`config.mk`:
```
export PLATFORM = ihp-sg13g2
export DESIGN_NAME = id_decode_stage
export DESIGN_NICKNAME = d
export VERILOG_FILES = /design/src/rtl/id_decode_stage.sv
export SDC_FILE = /design/constraint.sdc
export NUM_CORES = 1
export LEC_CHECK = 0
export BUFFER_PORTS_ARGS = -buffer_cell sg13g2_buf_4
export CAP_MARGIN = 10
export CORE_MARGIN = 22
export CORE_UTILIZATION = 50
export CTS_CLUSTER_SIZE = 5
export DETAILED_ROUTE_END_ITERATION = 16
export PLACE_DENSITY = 0.83
export SETUP_SLACK_MARGIN = 0.4
export SYNTH_ARGS = -nofsm -noshare
export SYNTH_HDL_FRONTEND = slang
export SYNTH_SLANG_ARGS = --single-unit
export TNS_END_PERCENT = 20
```
`constraint.sdc`:
```
create_clock -name clk -period 8.7 [get_ports clk]
set_input_delay 1.74 -clock clk [delete_from_list [all_inputs] [get_ports clk]]
set_output_delay 1.74 -clock clk [all_outputs]
set_load 0.005 [all_outputs]
```
`src/rtl/id_decode_stage.sv`:
```
// id_decode_stage: one-cycle registered MIPS32 decode (ANDI/ORI/XORI/LUI, SPECIAL logic/shifts, BEQ/BNE/J).
// Define ID_FORWARD_EN for EX/MEM forwarding with load-use stalls; otherwise interlock on any pending writer.

`ifndef ALU_NOP
`define ALU_NOP 0
`define ALU_AND 1
`define ALU_OR  2
`define ALU_XOR 3
`define ALU_NOR 4
`define ALU_SLL 5
`define ALU_SRL 6
`define ALU_SRA 7
`endif

module id_decode_stage #(
  parameter int DATA_W  = 32,
  parameter int REG_AW  = 5,
  parameter int ALUOP_W = 5
) (
  input  logic               clk,
  input  logic               rst,
  input  logic               in_valid,
  output logic               in_ready,
  input  logic [31:0]        inst_i,
  input  logic [31:0]        pc_i,
  output logic [REG_AW-1:0]  rf_raddr1_o,
  output logic [REG_AW-1:0]  rf_raddr2_o,
  input  logic [DATA_W-1:0]  rf_rdata1_i,
  input  logic [DATA_W-1:0]  rf_rdata2_i,
  input  logic               ex_wen_i,
  input  logic [REG_AW-1:0]  ex_waddr_i,
  input  logic [DATA_W-1:0]  ex_wdata_i,
  input  logic               ex_is_load_i,
  input  logic               mem_wen_i,
  input  logic [REG_AW-1:0]  mem_waddr_i,
  input  logic [DATA_W-1:0]  mem_wdata_i,
  output logic               out_valid,
  input  logic               out_ready,
  output logic [DATA_W-1:0]  op1_o,
  output logic [DATA_W-1:0]  op2_o,
  output logic [ALUOP_W-1:0] alu_op_o,
  output logic               wen_o,
  output logic [REG_AW-1:0]  waddr_o,
  output logic               branch_en_o,
  output logic [31:0]        branch_addr_o,
  output logic               inst_invalid_o
);

  localparam logic [5:0] OP_SPECIAL = 6'h00, OP_J = 6'h02, OP_BEQ = 6'h04, OP_BNE = 6'h05,
                         OP_ANDI = 6'h0C, OP_ORI = 6'h0D, OP_XORI = 6'h0E, OP_LUI = 6'h0F;
  localparam logic [5:0] FN_SLL = 6'h00, FN_SRL = 6'h02, FN_SRA = 6'h03, FN_SLLV = 6'h04,
                         FN_SRLV = 6'h06, FN_SRAV = 6'h07, FN_AND = 6'h24, FN_OR = 6'h25,
                         FN_XOR = 6'h26, FN_NOR = 6'h27;

  logic [5:0]  opcode, funct;
  logic [4:0]  rs, rt, rd, shamt;
  logic [15:0] imm;
  logic [25:0] idx;

  assign opcode = inst_i[31:26];
  assign rs     = inst_i[25:21];
  assign rt     = inst_i[20:16];
  assign rd     = inst_i[15:11];
  assign shamt  = inst_i[10:6];
  assign funct  = inst_i[5:0];
  assign imm    = inst_i[15:0];
  assign idx    = inst_i[25:0];

  logic               use_rs, use_rt, is_beq, is_bne, is_j;
  logic               wen_d, invalid_d;
  logic [REG_AW-1:0]  waddr_d;
  logic [ALUOP_W-1:0] alu_d;
  logic [DATA_W-1:0]  op1_imm, op2_imm;

  always_comb begin
    use_rs    = 1'b0;
    use_rt    = 1'b0;
    is_beq    = 1'b0;
    is_bne    = 1'b0;
    is_j      = 1'b0;
    wen_d     = 1'b0;
    invalid_d = 1'b0;
    waddr_d   = '0;
    alu_d     = ALUOP_W'(`ALU_NOP);
    op1_imm   = '0;
    op2_imm   = '0;
    case (opcode)
      OP_SPECIAL: begin
        use_rt  = 1'b1;
        wen_d   = 1'b1;
        waddr_d = REG_AW'(rd);
        case (funct)
          FN_AND:  begin use_rs = 1'b1; alu_d = ALUOP_W'(`ALU_AND); end
          FN_OR:   begin use_rs = 1'b1; alu_d = ALUOP_W'(`ALU_OR);  end
          FN_XOR:  begin use_rs = 1'b1; alu_d = ALUOP_W'(`ALU_XOR); end
          FN_NOR:  begin use_rs = 1'b1; alu_d = ALUOP_W'(`ALU_NOR); end
          FN_SLLV: begin use_rs = 1'b1; alu_d = ALUOP_W'(`ALU_SLL); end
          FN_SRLV: begin use_rs = 1'b1; alu_d = ALUOP_W'(`ALU_SRL); end
          FN_SRAV: begin use_rs = 1'b1; alu_d = ALUOP_W'(`ALU_SRA); end
          FN_SLL:  begin op1_imm = DATA_W'(shamt); alu_d = ALUOP_W'(`ALU_SLL); end
          FN_SRL:  begin op1_imm = DATA_W'(shamt); alu_d = ALUOP_W'(`ALU_SRL); end
          FN_SRA:  begin op1_imm = DATA_W'(shamt); alu_d = ALUOP_W'(`ALU_SRA); end
          default: begin
            use_rt    = 1'b0;
            wen_d     = 1'b0;
            waddr_d   = '0;
            invalid_d = 1'b1;
          end
        endcase
      end
      OP_J:   is_j = 1'b1;
      OP_BEQ: begin use_rs = 1'b1; use_rt = 1'b1; is_beq = 1'b1; end
      OP_BNE: begin use_rs = 1'b1; use_rt = 1'b1; is_bne = 1'b1; end
      OP_ANDI, OP_ORI, OP_XORI: begin
        use_rs  = 1'b1;
        wen_d   = 1'b1;
        waddr_d = REG_AW'(rt);
        op2_imm = DATA_W'(imm);
        alu_d   = (opcode == OP_ANDI) ? ALUOP_W'(`ALU_AND) :
                  (opcode == OP_ORI)  ? ALUOP_W'(`ALU_OR)  : ALUOP_W'(`ALU_XOR);
      end
      OP_LUI: begin
        wen_d   = 1'b1;
        waddr_d = REG_AW'(rt);
        op2_imm = DATA_W'({imm, 16'h0000});
        alu_d   = ALUOP_W'(`ALU_OR);
      end
      default: invalid_d = 1'b1;
    endcase
  end

  // Unread fields present address 0 so they can never match a pending writer.
  assign rf_raddr1_o = use_rs ? REG_AW'(rs) : '0;
  assign rf_raddr2_o = use_rt ? REG_AW'(rt) : '0;

  logic ex_hit1, ex_hit2, mem_hit1, mem_hit2, stall;
  assign ex_hit1  = ex_wen_i  && (ex_waddr_i  != '0) && (ex_waddr_i  == rf_raddr1_o);
  assign ex_hit2  = ex_wen_i  && (ex_waddr_i  != '0) && (ex_waddr_i  == rf_raddr2_o);
  assign mem_hit1 = mem_wen_i && (mem_waddr_i != '0) && (mem_waddr_i == rf_raddr1_o);
  assign mem_hit2 = mem_wen_i && (mem_waddr_i != '0) && (mem_waddr_i == rf_raddr2_o);

  logic [DATA_W-1:0] src1, src2;
`ifdef ID_FORWARD_EN
  always_comb begin
    if (rf_raddr1_o == '0)  src1 = '0;
    else if (ex_hit1)       src1 = ex_wdata_i;
    else if (mem_hit1)      src1 = mem_wdata_i;
    else                    src1 = rf_rdata1_i;
    if (rf_raddr2_o == '0)  src2 = '0;
    else if (ex_hit2)       src2 = ex_wdata_i;
    else if (mem_hit2)      src2 = mem_wdata_i;
    else                    src2 = rf_rdata2_i;
  end
  assign stall = ex_is_load_i && (ex_hit1 || ex_hit2);
`else
  assign src1  = (rf_raddr1_o == '0) ? '0 : rf_rdata1_i;
  assign src2  = (rf_raddr2_o == '0) ? '0 : rf_rdata2_i;
  assign stall = ex_hit1 || ex_hit2 || mem_hit1 || mem_hit2;
  logic unused_fwd;
  assign unused_fwd = ^{ex_wdata_i, mem_wdata_i, ex_is_load_i};
`endif

  logic [31:0] pc4, br_target, j_target, baddr_d;
  logic        taken_d;
  assign pc4       = pc_i + 32'd4;
  assign br_target = pc4 + {{14{imm[15]}}, imm, 2'b00};
  assign j_target  = {pc4[31:28], idx, 2'b00};
  assign baddr_d   = is_j ? j_target : ((is_beq || is_bne) ? br_target : 32'h0);
  assign taken_d   = is_j || (is_beq && (src1 == src2)) || (is_bne && (src1 != src2));

  logic [DATA_W-1:0] op1_d, op2_d;
  assign op1_d = use_rs ? src1 : op1_imm;
  assign op2_d = use_rt ? src2 : op2_imm;

  logic               out_valid_q, wen_q, branch_en_q, invalid_q, accept;
  logic [DATA_W-1:0]  op1_q, op2_q;
  logic [ALUOP_W-1:0] alu_q;
  logic [REG_AW-1:0]  waddr_q;
  logic [31:0]        baddr_q;

  assign in_ready = !rst && (!out_valid_q || out_ready) && !stall;
  assign accept   = in_valid && in_ready;

  always_ff @(posedge clk) begin
    if (rst) begin
      out_valid_q <= 1'b0;
      op1_q       <= '0;
      op2_q       <= '0;
      alu_q       <= '0;
      wen_q       <= 1'b0;
      waddr_q     <= '0;
      branch_en_q <= 1'b0;
      baddr_q     <= '0;
      invalid_q   <= 1'b0;
    end else if (accept) begin
      out_valid_q <= 1'b1;
      op1_q       <= op1_d;
      op2_q       <= op2_d;
      alu_q       <= alu_d;
      wen_q       <= wen_d;
      waddr_q     <= waddr_d;
      branch_en_q <= taken_d;
      baddr_q     <= baddr_d;
      invalid_q   <= invalid_d;
    end else if (out_ready) begin
      // Redirect must not outlive its packet.
      out_valid_q <= 1'b0;
      branch_en_q <= 1'b0;
    end
  end

  assign out_valid      = out_valid_q;
  assign op1_o          = op1_q;
  assign op2_o          = op2_q;
  assign alu_op_o       = alu_q;
  assign wen_o          = wen_q;
  assign waddr_o        = waddr_q;
  assign branch_en_o    = branch_en_q;
  assign branch_addr_o  = baddr_q;
  assign inst_invalid_o = invalid_q;

endmodule

```
==> flow_metrics.py, run 1 <==
metrics = {
    "clock_tree": {
        "postCtsSetupBuffers": 0,
        "htreeDepth": 4,
        "holdBufCountCts": 0,
        "cts.sinks": 108,
        "clock_path_buffers": 2,
        "cts_made_buffers": 17,
        "ctsRootBufferMaster": "buf_8",
        "clk_pin_slew_ns": 0.03,
        "cts_tree": "done",
        "cts_resized": 0,
        "clock_latency_ns": 0.31,
    },
    "finish": {
        "nFillCells": 1686,
        "utilization": 0.6563,
        "syn_to_final_growth_pct": 28.48,
        "nets": 1798,
        "drive_gt1_frac": 0.1892,
        "antenna_cells": 0,
    },
    "sta": {
        "slew_violations": 0,
        "tightest_slew_ns": 0.6664,
        "slew_headroom": 0.7342,
        "setup_tns_ns": 0,
        "period_share": 0.6161,
        "rsz0062_at_grt": "no",
        "worst_hold_slack_ns": 0.2979,
        "setup_viol": 0,
        "fin_skew_ns": 0.004644,
        "min_period_ns": 5.360,
        "fmax_mhz": 186.6,
        "hold_viol": 0,
        "drv_fanout": 1,
        "fin_ws_ns": 3.340,
    },
    "placed_design": {
        "finalWeightedCongestion": 0.6177,
        "place_ws_ns": 3.355,
        "hpwlAfterDp_mm": 41.49,
        "port_buffers": 262,
    },
    "power_and_ir_drop": {
        "power_density_nw_per_um2": 65.53,
        "p_leak_nw": 825.8,
        "irDropWorstVdd_mv": 2.347,
    },
    "critical_path": {
        "cpMaxStageDelayCell": "a221oi_1",
        "crit_arrival_ns": 3.62,
        "worst-setup-path-type": "in2out",
        "r2r_slack_ns": 6.77,
        "crit_fanout": 8,
        "cp-start-kind": "input pin",
        "path_cells": "buf_4 -> nor2b_1 -> a21oi_1 -> a221oi_1 -> buf_1 -> o21ai_1 -> o21ai_1 -> a221oi_1 -> nor4_1 -> buf_4",
        "endpoint_kind": "primary output",
        "worstPathRequired_ns": 6.96,
        "max_stage_delay_ns": 0.55,
    },
    "global_route": {
        "track_usage": 0.1265,
        "antenna_found_initial": 0,
        "grt_pass1_wl_mm": 72.58,
        "grt_pass1_vias": 9890,
        "grt_max_degree": 17,
        "grt_overflow": 0,
    },
    "synth": {
        "yosysWarnings": 1,
        "synth_seq_area_share": 0.3231,
        "ys_ff_latch": 108,
        "syn_area_per_cell_um2": 13.29,
        "netlist-cell-type-count": 42,
        "synthCells": 1232,
        "synthFlopType": "dfrbpq_1",
        "synth_area_um2": 16380,
    },
    "worst_hold_path": {
        "hp-class": "reg2reg",
    },
    "status": {
        "violations": "fanout limit",
        "outcome": "finished with violations",
    },
    "die": {
        "die_h_um": 225.0,
        "num_rows": 47,
        "die_area_um2": 50620,
        "start_util": 0.5108,
        "core_um2": 32060,
        "die_w_um": 225.0,
        "num_tap_cells": 0,
        "io_pins": 330,
    },
    "drt": {
        "drt_iter0_drc": 800,
        "drcViolationCount": 0,
        "totalWireLength_mm": 49.20,
        "wl_per_cell_um": 30.92,
        "vias": 10370,
        "vias_per_cell": 6.517,
        "detail-route-antenna-nets": 0,
        "first_pass_iters": 5,
    },
    "flow_run": {
        "drv_cap": 0,
    },
}
-- cell usage in the layout, fill, tap and decap left out, types with 42 or more instances in the layout --
cell type,n
a21oi_1,96
a221oi_1,71
a22oi_1,42
buf_1,110
buf_4,262
dfrbpq_1,108
nand2_1,93
nand3_1,59
nor2_1,153
nor3_1,83
o21ai_1,104
tiehi,108
xnor2_1,50
-- cell type report --
type	instances	area (um^2)	area share
clock buffers	17	749.3	0.03561
clock inverters	4	21.77	0.001035
inverters	36	197.8	0.009398
multi-input cells	944	9384	0.4459
flip-flops and latches	108	5291	0.2514
tie cells	110	798.3	0.03794
repair buffers	372	4601	0.2187
-- synth_stat cells, types with 6 or more instances --
master	n	area (um^2)
nor4_1	19	206.8
buf_8	17	401.0
a221oi_1	71	1031
nor2b_1	26	235.9
a21o_1	11	139.7
and4_1	7	101.6
nand2_1	93	675.0
nand2b_1	11	99.79
buf_4	8	116.1
a22oi_1	42	455.6
nand3b_1	12	152.4
inv_1	35	190.5
and3_1	12	152.4
a21oi_1	96	870.9
dfrbpq_1	108	5291
or2_1	12	108.9
and2_1	19	172.4
xnor2_1	50	725.8
nor2_1	153	1110
nand4_1	12	130.6
buf_2	27	244.9
nor3_1	83	753.0
o21ai_1	104	943.5
nand3_1	59	535.2
mux2_1	6	108.9
buf_1	88	638.7
xor2_1	15	217.7
-- sequential cells by signal, indices dropped and copies added (netlist names) --
signal,count
wen_o,1
waddr_o,5
branch_en_o,1
branch_addr_o,32
alu_op_o,3
inst_invalid_o,1
out_valid,1
op1_o,32
op2_o,32
-- final timing paths --
check / startpoint / end / cells past startpoint
worst min-delay path: branch_addr_o[0]$_SDFFE_PP0P_ / branch_addr_o[0]$_SDFFE_PP0P_ / 2
worst max-delay path: inst_i[0] / in_ready / 10
worst max register to register: out_valid$_SDFFE_PP0P_ / op1_o[13]$_SDFFE_PP0P_ / 10
worst min register to register: branch_addr_o[0]$_SDFFE_PP0P_ / branch_addr_o[0]$_SDFFE_PP0P_ / 2
-- critical path: cells and delay by family --
| family | cells | cell delay [ns] |
|---|---|---|
| simple gates | 2 | 0.43 |
| buf+inv | 3 | 0.52 |
| compound gates | 5 | 0.94 |
-- layer usage --
layer | global-route usage | routed length [um] | up-vias
Metal5 | 0 | 80 | -
Metal4 | 0.008936 | 3404 | 20
Metal3 | 0.2006 | 22220 | 490
Metal2 | 0.3096 | 23490 | 4796
Metal1 | - | - | 5063
-- where the power goes --
group	switching, mW	internal (mW)
Clock	0.151	0.277
Combinational	0.133	0.107
Sequential	0.00953	0.701
-- cells by family (layout without fill, tap and decap cells) --
| logic type | after synthesis | after routing | share of synthesized area |
|---|---|---|---|
| AND/OR/NAND/NOR | 543 | 543 | 0.2933 |
| buffers and inverters | 178 | 429 | 0.1031 |
| other | 2 | 110 | 0.0008863 |
| flip-flops | 108 | 108 | 0.3231 |
| multiplexers | 6 | 6 | 0.006647 |
| AO/OA/AOI/OAI | 330 | 330 | 0.2154 |
| XOR/XNOR | 65 | 65 | 0.05761 |
-- metrics by stage --
step | cells | power [mW] | instance area [um^2]
floorplan | 1340 | 0.8466 | 17160
detailed placement | 1570 | 0.9511 | 20270
global route | 1591 | 1.420 | 21040
finish | 1591 | 1.379 | 21040
global placement | 1570 | 0.9451 | 20270
CTS | 1591 | 1.379 | 21040
Note: power is estimated with default switching activity, not from simulation.
==> run 2, diff against run 1 <==
Settings changed: CORE_UTILIZATION 50 to 49, PLACE_DENSITY 0.83 to 0.85.
Clock period 8.7 ns to 4.6 ns, I/O delays scaled along.
==> run 2 against run 1 <==
Compared with the run above:
- the flow still finishes with violations (fanout limit)
- sequential share of layout area shrank 0.11 points
- largest power group unchanged
- routed wire length is 0.68% lower
- clock-buffer cell count unchanged
- largest cell class unchanged
- power grew 89%
- register-to-register slack got worse by 3.9 ns
- clock power increased by 89%
- flip-flop and latch count stayed put
- non-clock buffer count grew 10
- critical path depth up 2
- worst setup slack lost 2.3 ns
- cell area rose by 0.45%
- clock skew increased by 0.0010 ns
==> flow_metrics.py, run 2 (synthesis results as in run 1) <==
metrics = {
    "status": {
        "outcome": "finished with violations",
        "violations": "fanout limit",
    },
    "power_and_ir_drop": {
        "combPwrFrac": 0.175,
        "seq_power_share": 0.515,
        "net-switching-power_mw": 0.5527,
        "p_sw_frac": 0.2121,
        "power_density_nw_per_um2": 123.3,
        "power.total_mw": 2.606,
        "irDropWorstVdd_mv": 4.490,
        "p_clk_frac": 0.310,
        "p_int_mw": 2.053,
        "p_leak_nw": 885.1,
    },
    "finish": {
        "nFillCells": 1765,
        "utilization": 0.6387,
        "final_cell_mix": "buf_4 (262), nor2_1 (153), buf_1 (116)",
        "instances_no_fill": 1601,
        "final_common_cell": "buf_4",
        "syn_to_final_growth_pct": 29.06,
        "antenna_cells": 0,
        "fin_area_um2": 21140,
        "drive_gt1_frac": 0.1905,
        "nets": 1808,
    },
    "sta": {
        "drv_fanout": 1,
        "tightest_slew_ns": 0.5556,
        "period_share": 0.7816,
        "setup_tns_ns": 0,
        "min_period_ns": 3.595,
        "rsz0062_at_grt": "no",
        "fmax_mhz": 278.1,
        "setup_viol": 0,
        "fin_skew_ns": 0.005640,
        "worst_hold_slack_ns": 0.2975,
        "slew_headroom": 0.7784,
        "hold_viol": 0,
        "slew_violations": 0,
        "fin_ws_ns": 1.005,
    },
    "placed_design": {
        "port_buffers": 262,
        "placedCellCount": 1580,
        "finalWeightedCongestion": 0.5962,
        "placed_area_um2": 20370,
        "hpwlAfterDp_mm": 41.28,
        "place_ws_ns": 0.8220,
    },
    "critical_path": {
        "max_stage_delay_ns": 0.26,
        "path_depth": 12,
        "rr_endpoint": "op2_o[30]$_SDFFE_PP0P_",
        "r2r-start": "out_valid$_SDFFE_PP0P_",
        "worstPathRequired_ns": 3.68,
        "r2r_slack_ns": 2.88,
        "crit_fanout": 8,
        "crit_path_start": "inst_i[4]",
        "worst-setup-path-type": "in2out",
        "endpoint_kind": "primary output",
        "cp-endpoint": "in_ready",
        "critPathTopFamily": "simple AND/OR/NAND/NOR gates",
        "path_cells": "buf_4 -> nor3_1 -> and3_1 -> a221oi_1 -> buf_1 -> buf_1 -> o21ai_1 -> o21ai_1 -> o21ai_1 -> a221oi_1 -> nor4_1 -> buf_4",
        "critical_path.most_common_cell": "o21ai_1",
        "crit_arrival_ns": 2.68,
        "path_buf_inv": 4,
        "cpMaxStageDelayCell": "nor4_1",
        "rr_worst_depth": 8,
        "cp-start-kind": "input pin",
    },
    "clock_tree": {
        "cts.sinks": 108,
        "cts_tree": "done",
        "ctsRootBufferMaster": "buf_8",
        "clk_pin_slew_ns": 0.03,
        "holdBufCountCts": 0,
        "cts_made_buffers": 17,
        "htreeDepth": 4,
        "cts_resized": 0,
        "postCtsSetupBuffers": 0,
        "clock_path_buffers": 2,
        "clock_latency_ns": 0.30,
    },
    "die": {
        "start_util": 0.4949,
        "die_h_um": 226.8,
        "die_area_um2": 51450,
        "core_um2": 33090,
        "num_rows": 48,
        "die_w_um": 226.8,
        "num_tap_cells": 0,
        "io_pins": 330,
    },
    "global_route": {
        "grt_overflow": 0,
        "grt_max_degree": 17,
        "grt_pass1_vias": 9993,
        "antenna_found_initial": 0,
        "grt_pass1_wl_mm": 72.83,
        "track_usage": 0.1247,
    },
    "drt": {
        "drt_iter0_drc": 1014,
        "first_pass_iters": 5,
        "wl_per_cell_um": 30.52,
        "vias": 10340,
        "drcViolationCount": 0,
        "detail-route-antenna-nets": 0,
        "totalWireLength_mm": 48.86,
        "vias_per_cell": 6.458,
    },
    "flow_run": {
        "drv_cap": 0,
    },
    "worst_hold_path": {
        "hp-class": "reg2reg",
    },
}
==> run 2: area by class of cell <==
| cell class | count | area (um^2) | share of cell area |
|---|---|---|---|
| tie cells | 110 | 798.3 | 0.03777 |
| clock buffers | 17 | 749.3 | 0.03545 |
| clock inverters | 4 | 21.77 | 0.001030 |
| flip-flops and latches | 108 | 5291 | 0.2503 |
| multi-input cells | 944 | 9384 | 0.4439 |
| inverters | 36 | 197.8 | 0.009356 |
| repair buffers | 382 | 4696 | 0.2221 |
==> run 2: worst min-delay path by stage <==
stage | start | to | slack (ns) | cells after the start
finish | op1_o[15]$_SDFFE_PP0P_ | op1_o[15]$_SDFFE_PP0P_ | 0.30 | 2
global placement | op1_o[13]$_SDFFE_PP0P_ | op1_o[13]$_SDFFE_PP0P_ | 0.29 | 2
floorplan | branch_addr_o[0]$_SDFFE_PP0P_ | branch_addr_o[0]$_SDFFE_PP0P_ | 0.28 | 2
CTS | op1_o[15]$_SDFFE_PP0P_ | op1_o[15]$_SDFFE_PP0P_ | 0.30 | 2
global route | branch_addr_o[0]$_SDFFE_PP0P_ | branch_addr_o[0]$_SDFFE_PP0P_ | 0.31 | 2
detailed placement | op1_o[15]$_SDFFE_PP0P_ | op1_o[15]$_SDFFE_PP0P_ | 0.29 | 2
==> run 2: tightest hold or removal path: cells and delay by family, from the launching register on <==
kind	cells	cell delay [ns]
AND/OR/NAND/NOR	1	0.04
AO/OA/AOI/OAI	1	0.05
flip-flops	1	0.18
==> run 2: routing by layer <==
| metal | vias to the layer above | wire (um) | global-route usage |
|---|---|---|---|
| Metal5 | - | 168 | 0.0008101 |
| Metal4 | 22 | 2941 | 0.006007 |
| Metal3 | 509 | 21820 | 0.1948 |
| Metal2 | 4730 | 23930 | 0.3106 |
| Metal1 | 5078 | - | - |
==> run 2: power groups by stage <==
stage	clock (mW)	combinational, mW	sequential (mW)
after CTS	0.818	0.449	1.34
after detailed placement	0	0.447	1.35
after global routing	0.850	0.497	1.34
after floorplan	0	0.251	1.35
final	0.808	0.456	1.34
after global placement	0	0.437	1.35
==> run 3, diff against run 2 <==
Settings changed: ABC_AREA set to 1, CORE_UTILIZATION 49 to 47, PLACE_DENSITY 0.85 to 0.84.
Clock period 4.6 ns to 2.9 ns, I/O delays scaled along.
==> run 3 against run 2 <==
Compared with the run above:
- the run ends with fanout limit, setup timing unresolved
- clock power up 67%
- sequential share of layout area down 4.1 points
- utilization up 23 points
- clock skew up 0.0015 ns
- register-to-register slack worse by 1.4 ns
- sequential power up 63%
- routed wire length up 38%
- power up 83%
- largest power group unchanged
- global-route usage up 2.9 points
- flip-flop and latch count unchanged
- clock-buffer cell count unchanged
- largest cell class is now non-clock buffers
==> flow_metrics.py, run 3 <==
metrics = {
    "status": {
        "outcome": "finished with violations",
        "violations": "fanout limit, setup timing",
    },
    "global_route": {
        "grt_pass1_wl_mm": 81.58,
        "grt_pass1_vias": 10850,
        "track_usage": 0.1538,
        "grt_max_degree": 17,
        "antenna_found_initial": 0,
        "grt_overflow": 0,
    },
    "synth": {
        "syn_area_per_cell_um2": 12.82,
        "synth_seq_area_share": 0.3801,
        "synth.largest_area_cell": "dfrbpq_1",
        "ys_ff_latch": 108,
        "synth.area.mux_share": 0,
        "synthSimpleGateAreaFrac": 0.2260,
        "synth-compound-area-share": 0.2462,
        "synthTopCellsByCount": "a21oi_1 (165), nand2_1 (129), o21ai_1 (125), inv_1 (116), dfrbpq_1 (108)",
        "synth_top_area_share": 0.3801,
        "synth_area_um2": 13920,
        "ys_top_cells_by_area": "dfrbpq_1 (38%), a21oi_1 (11%), o21ai_1 (8.1%), nand2_1 (6.7%), xnor2_1 (5.4%)",
        "synth_xor_area_frac": 0.06048,
        "synthFlopType": "dfrbpq_1",
        "synthCells": 1086,
        "yosys.cell_count.top_type": "a21oi_1",
        "netlist-cell-type-count": 35,
        "yosysWarnings": 1,
        "synth_comb_area_leader": "compound AO/OA/AOI/OAI gates",
    },
    "clock_tree": {
        "clock_path_buffers": 2,
        "clk_pin_slew_ns": 0.03,
        "ctsRootBufferMaster": "buf_8",
        "cts_made_buffers": 17,
        "clock_latency_ns": 0.31,
        "cts_tree": "done",
        "htreeDepth": 4,
        "cts.sinks": 108,
    },
    "critical_path": {
        "max_stage_delay_ns": 0.21,
        "crit_fanout": 3,
        "critPathTopFamily": "buffers and inverters",
        "endpoint_kind": "flip-flop",
        "crit_arrival_ns": 3.99,
        "worstPathRequired_ns": 3.08,
        "critical_path.most_common_cell": "buf_1",
        "cp-start-kind": "input pin",
        "worst-setup-path-type": "in2reg",
        "path_depth": 40,
        "path_buf_inv": 28,
        "cpMaxStageDelayCell": "nand3_1",
        "rr_worst_depth": 10,
    },
    "drt": {
        "wl_per_cell_um": 34.34,
        "vias": 13050,
        "routedLengthmetal2_mm": 29.39,
        "dr_wl_metal4_mm": 13.67,
        "drt_iter0_drc": 1689,
        "detail-route-antenna-nets": 0,
        "vias_per_cell": 6.650,
        "wl_metal3_mm": 24.14,
        "totalWireLength_mm": 67.37,
        "drcViolationCount": 0,
        "first_pass_iters": 5,
    },
    "worst_hold_path": {
        "hp-class": "reg2reg",
        "worstHoldPathCells": 2,
    },
    "die": {
        "start_util": 0.4763,
        "num_tap_cells": 0,
        "num_rows": 45,
        "die_h_um": 216.1,
        "io_pins": 330,
        "die_w_um": 216.1,
        "die_area_um2": 46700,
        "core_um2": 29230,
    },
    "finish": {
        "nFillCells": 830,
        "nets": 2169,
        "drive_gt1_frac": 0.2920,
        "final_cell_mix": "buf_1 (418), buf_4 (261), a21oi_1 (141)",
        "antenna_cells": 0,
        "utilization": 0.8655,
        "syn_to_final_growth_pct": 81.73,
        "final_common_cell": "buf_1",
    },
    "sta": {
        "setup_tns_ns": -13.53,
        "tightest_slew_ns": 0.2666,
        "min_period_ns": 3.815,
        "hold_viol": 0,
        "fin_skew_ns": 0.007102,
        "drv_fanout": 1,
        "fmax_mhz": 262.1,
        "period_share": 1.315,
        "slew_headroom": 0.8937,
        "worst_hold_slack_ns": 0.2999,
        "setup_viol": 56,
        "rsz0062_at_grt": "yes",
        "fin_ws_ns": -0.9147,
        "slew_violations": 0,
    },
    "placed_design": {
        "finalWeightedCongestion": 0.6076,
        "port_buffers": 262,
        "hpwlAfterDp_mm": 38.86,
    },
    "power_and_ir_drop": {
        "net-switching-power_mw": 1.164,
        "power.total_mw": 4.759,
        "p_clk_frac": 0.284,
        "irDropWorstVdd_mv": 14.20,
        "p_int_mw": 3.594,
        "p_leak_nw": 556.4,
        "p_sw_frac": 0.2446,
        "power_density_nw_per_um2": 188.1,
        "combPwrFrac": 0.258,
        "seq_power_share": 0.458,
    },
    "flow_run": {
        "drv_cap": 0,
    },
}
[run 3: changes by cell type in the layout (fill, tap and decap cells not counted), moves of 21 or more]
cell	delta
nand2_2	+57
buf_2	+70
inv_1	+64
buf_1	+302
a221oi_1	-67
nor2_1	-88
o21ai_1	+21
a21oi_1	+45
nor2_2	+25
buf_16	+37
buf_8	+25
nor3_1	-77
[run 3: power groups by stage]
stage	sequential [mW]	clock, mW	combinational, mW
floorplan	2.18	0	0.340
global placement	2.19	0	0.763
detailed placement	2.19	0	0.790
CTS	2.17	1.29	0.971
global route	2.18	1.39	1.29
finish	2.18	1.35	1.23
[run 3: kinds of logic (layout without fill, tap and decap cells)]
logic type / count (synthesis) / after routing
compound gates: 360 / 360
xor+xnor: 58 / 58
buf+inv: 187 / 955
flops: 108 / 108
other cells: 2 / 110
simple gates: 371 / 371
[run 3: what timing repair did]
| item | CTS | global route |
|---|---|---|
| hold buffers | 0 | 0 |
| hold endpoints to repair | 0 | 0 |
| pin swaps | 61 | 139 |
| setup buffers | 198 | 22 |
| resized for setup | 138 | 181 |
| endpoints found under the setup margin | 97 | 110 |
[run 3: worst paths after layout]
check                          from                             end  slack, ns
max reg2reg  out_valid$_SDFFE_PP0P_           op1_o[6]$_SDFFE_PP0P_       1.46
min          op1_o[24]$_SDFFE_PP0P_          op1_o[24]$_SDFFE_PP0P_       0.30
min reg2reg  op1_o[24]$_SDFFE_PP0P_          op1_o[24]$_SDFFE_PP0P_       0.30
max                         pc_i[4]  branch_addr_o[10]$_SDFFE_PP0P_      -0.91
[run 3: area by class of cell]
| cell class | instances | area [um^2] | share of cell area |
|---|---|---|---|
| clock buffers | 17 | 749.3 | 0.02962 |
| clock inverters | 4 | 21.77 | 0.0008606 |
| inverters | 119 | 723.9 | 0.02861 |
| multi-input cells | 789 | 7940 | 0.3138 |
| flip-flops and latches | 108 | 5291 | 0.2091 |
| tie cells | 110 | 798.3 | 0.03155 |
| repair buffers | 815 | 9776 | 0.3864 |
[run 3: through the flow]
stage | instances | area, um^2 | setup slack (ns)
final | 1962 | 25300 | -0.9147
after global routing | 1962 | 25300 | -1.020
after CTS | 1940 | 23880 | -0.2188
after detailed placement | 1721 | 20700 | -0.5895
after global placement | 1718 | 20680 | -0.3943
after floorplan | 1194 | 14890 | -0.3169
[run 3: worst register-to-register path, stage delays in order (launching register included)]
cell,delay (ns)
dfrbpq_1,0.20
nand2_1,0.07
and4_2,0.22
buf_1,0.08
buf_2,0.07
nand2_2,0.11
buf_8,0.14
buf_16,0.11
buf_16,0.09
o21ai_1,0.13
a21oi_1,0.09
[run 3: routing by layer]
layer | vias up | GRT usage | part of all wire
Metal1 | 5412 | - | -
Metal4 | 37 | 0.03011 | 0.20
Metal5 | - | 0 | 0.0025
Metal3 | 1572 | 0.2033 | 0.36
Metal2 | 6027 | 0.4097 | 0.44
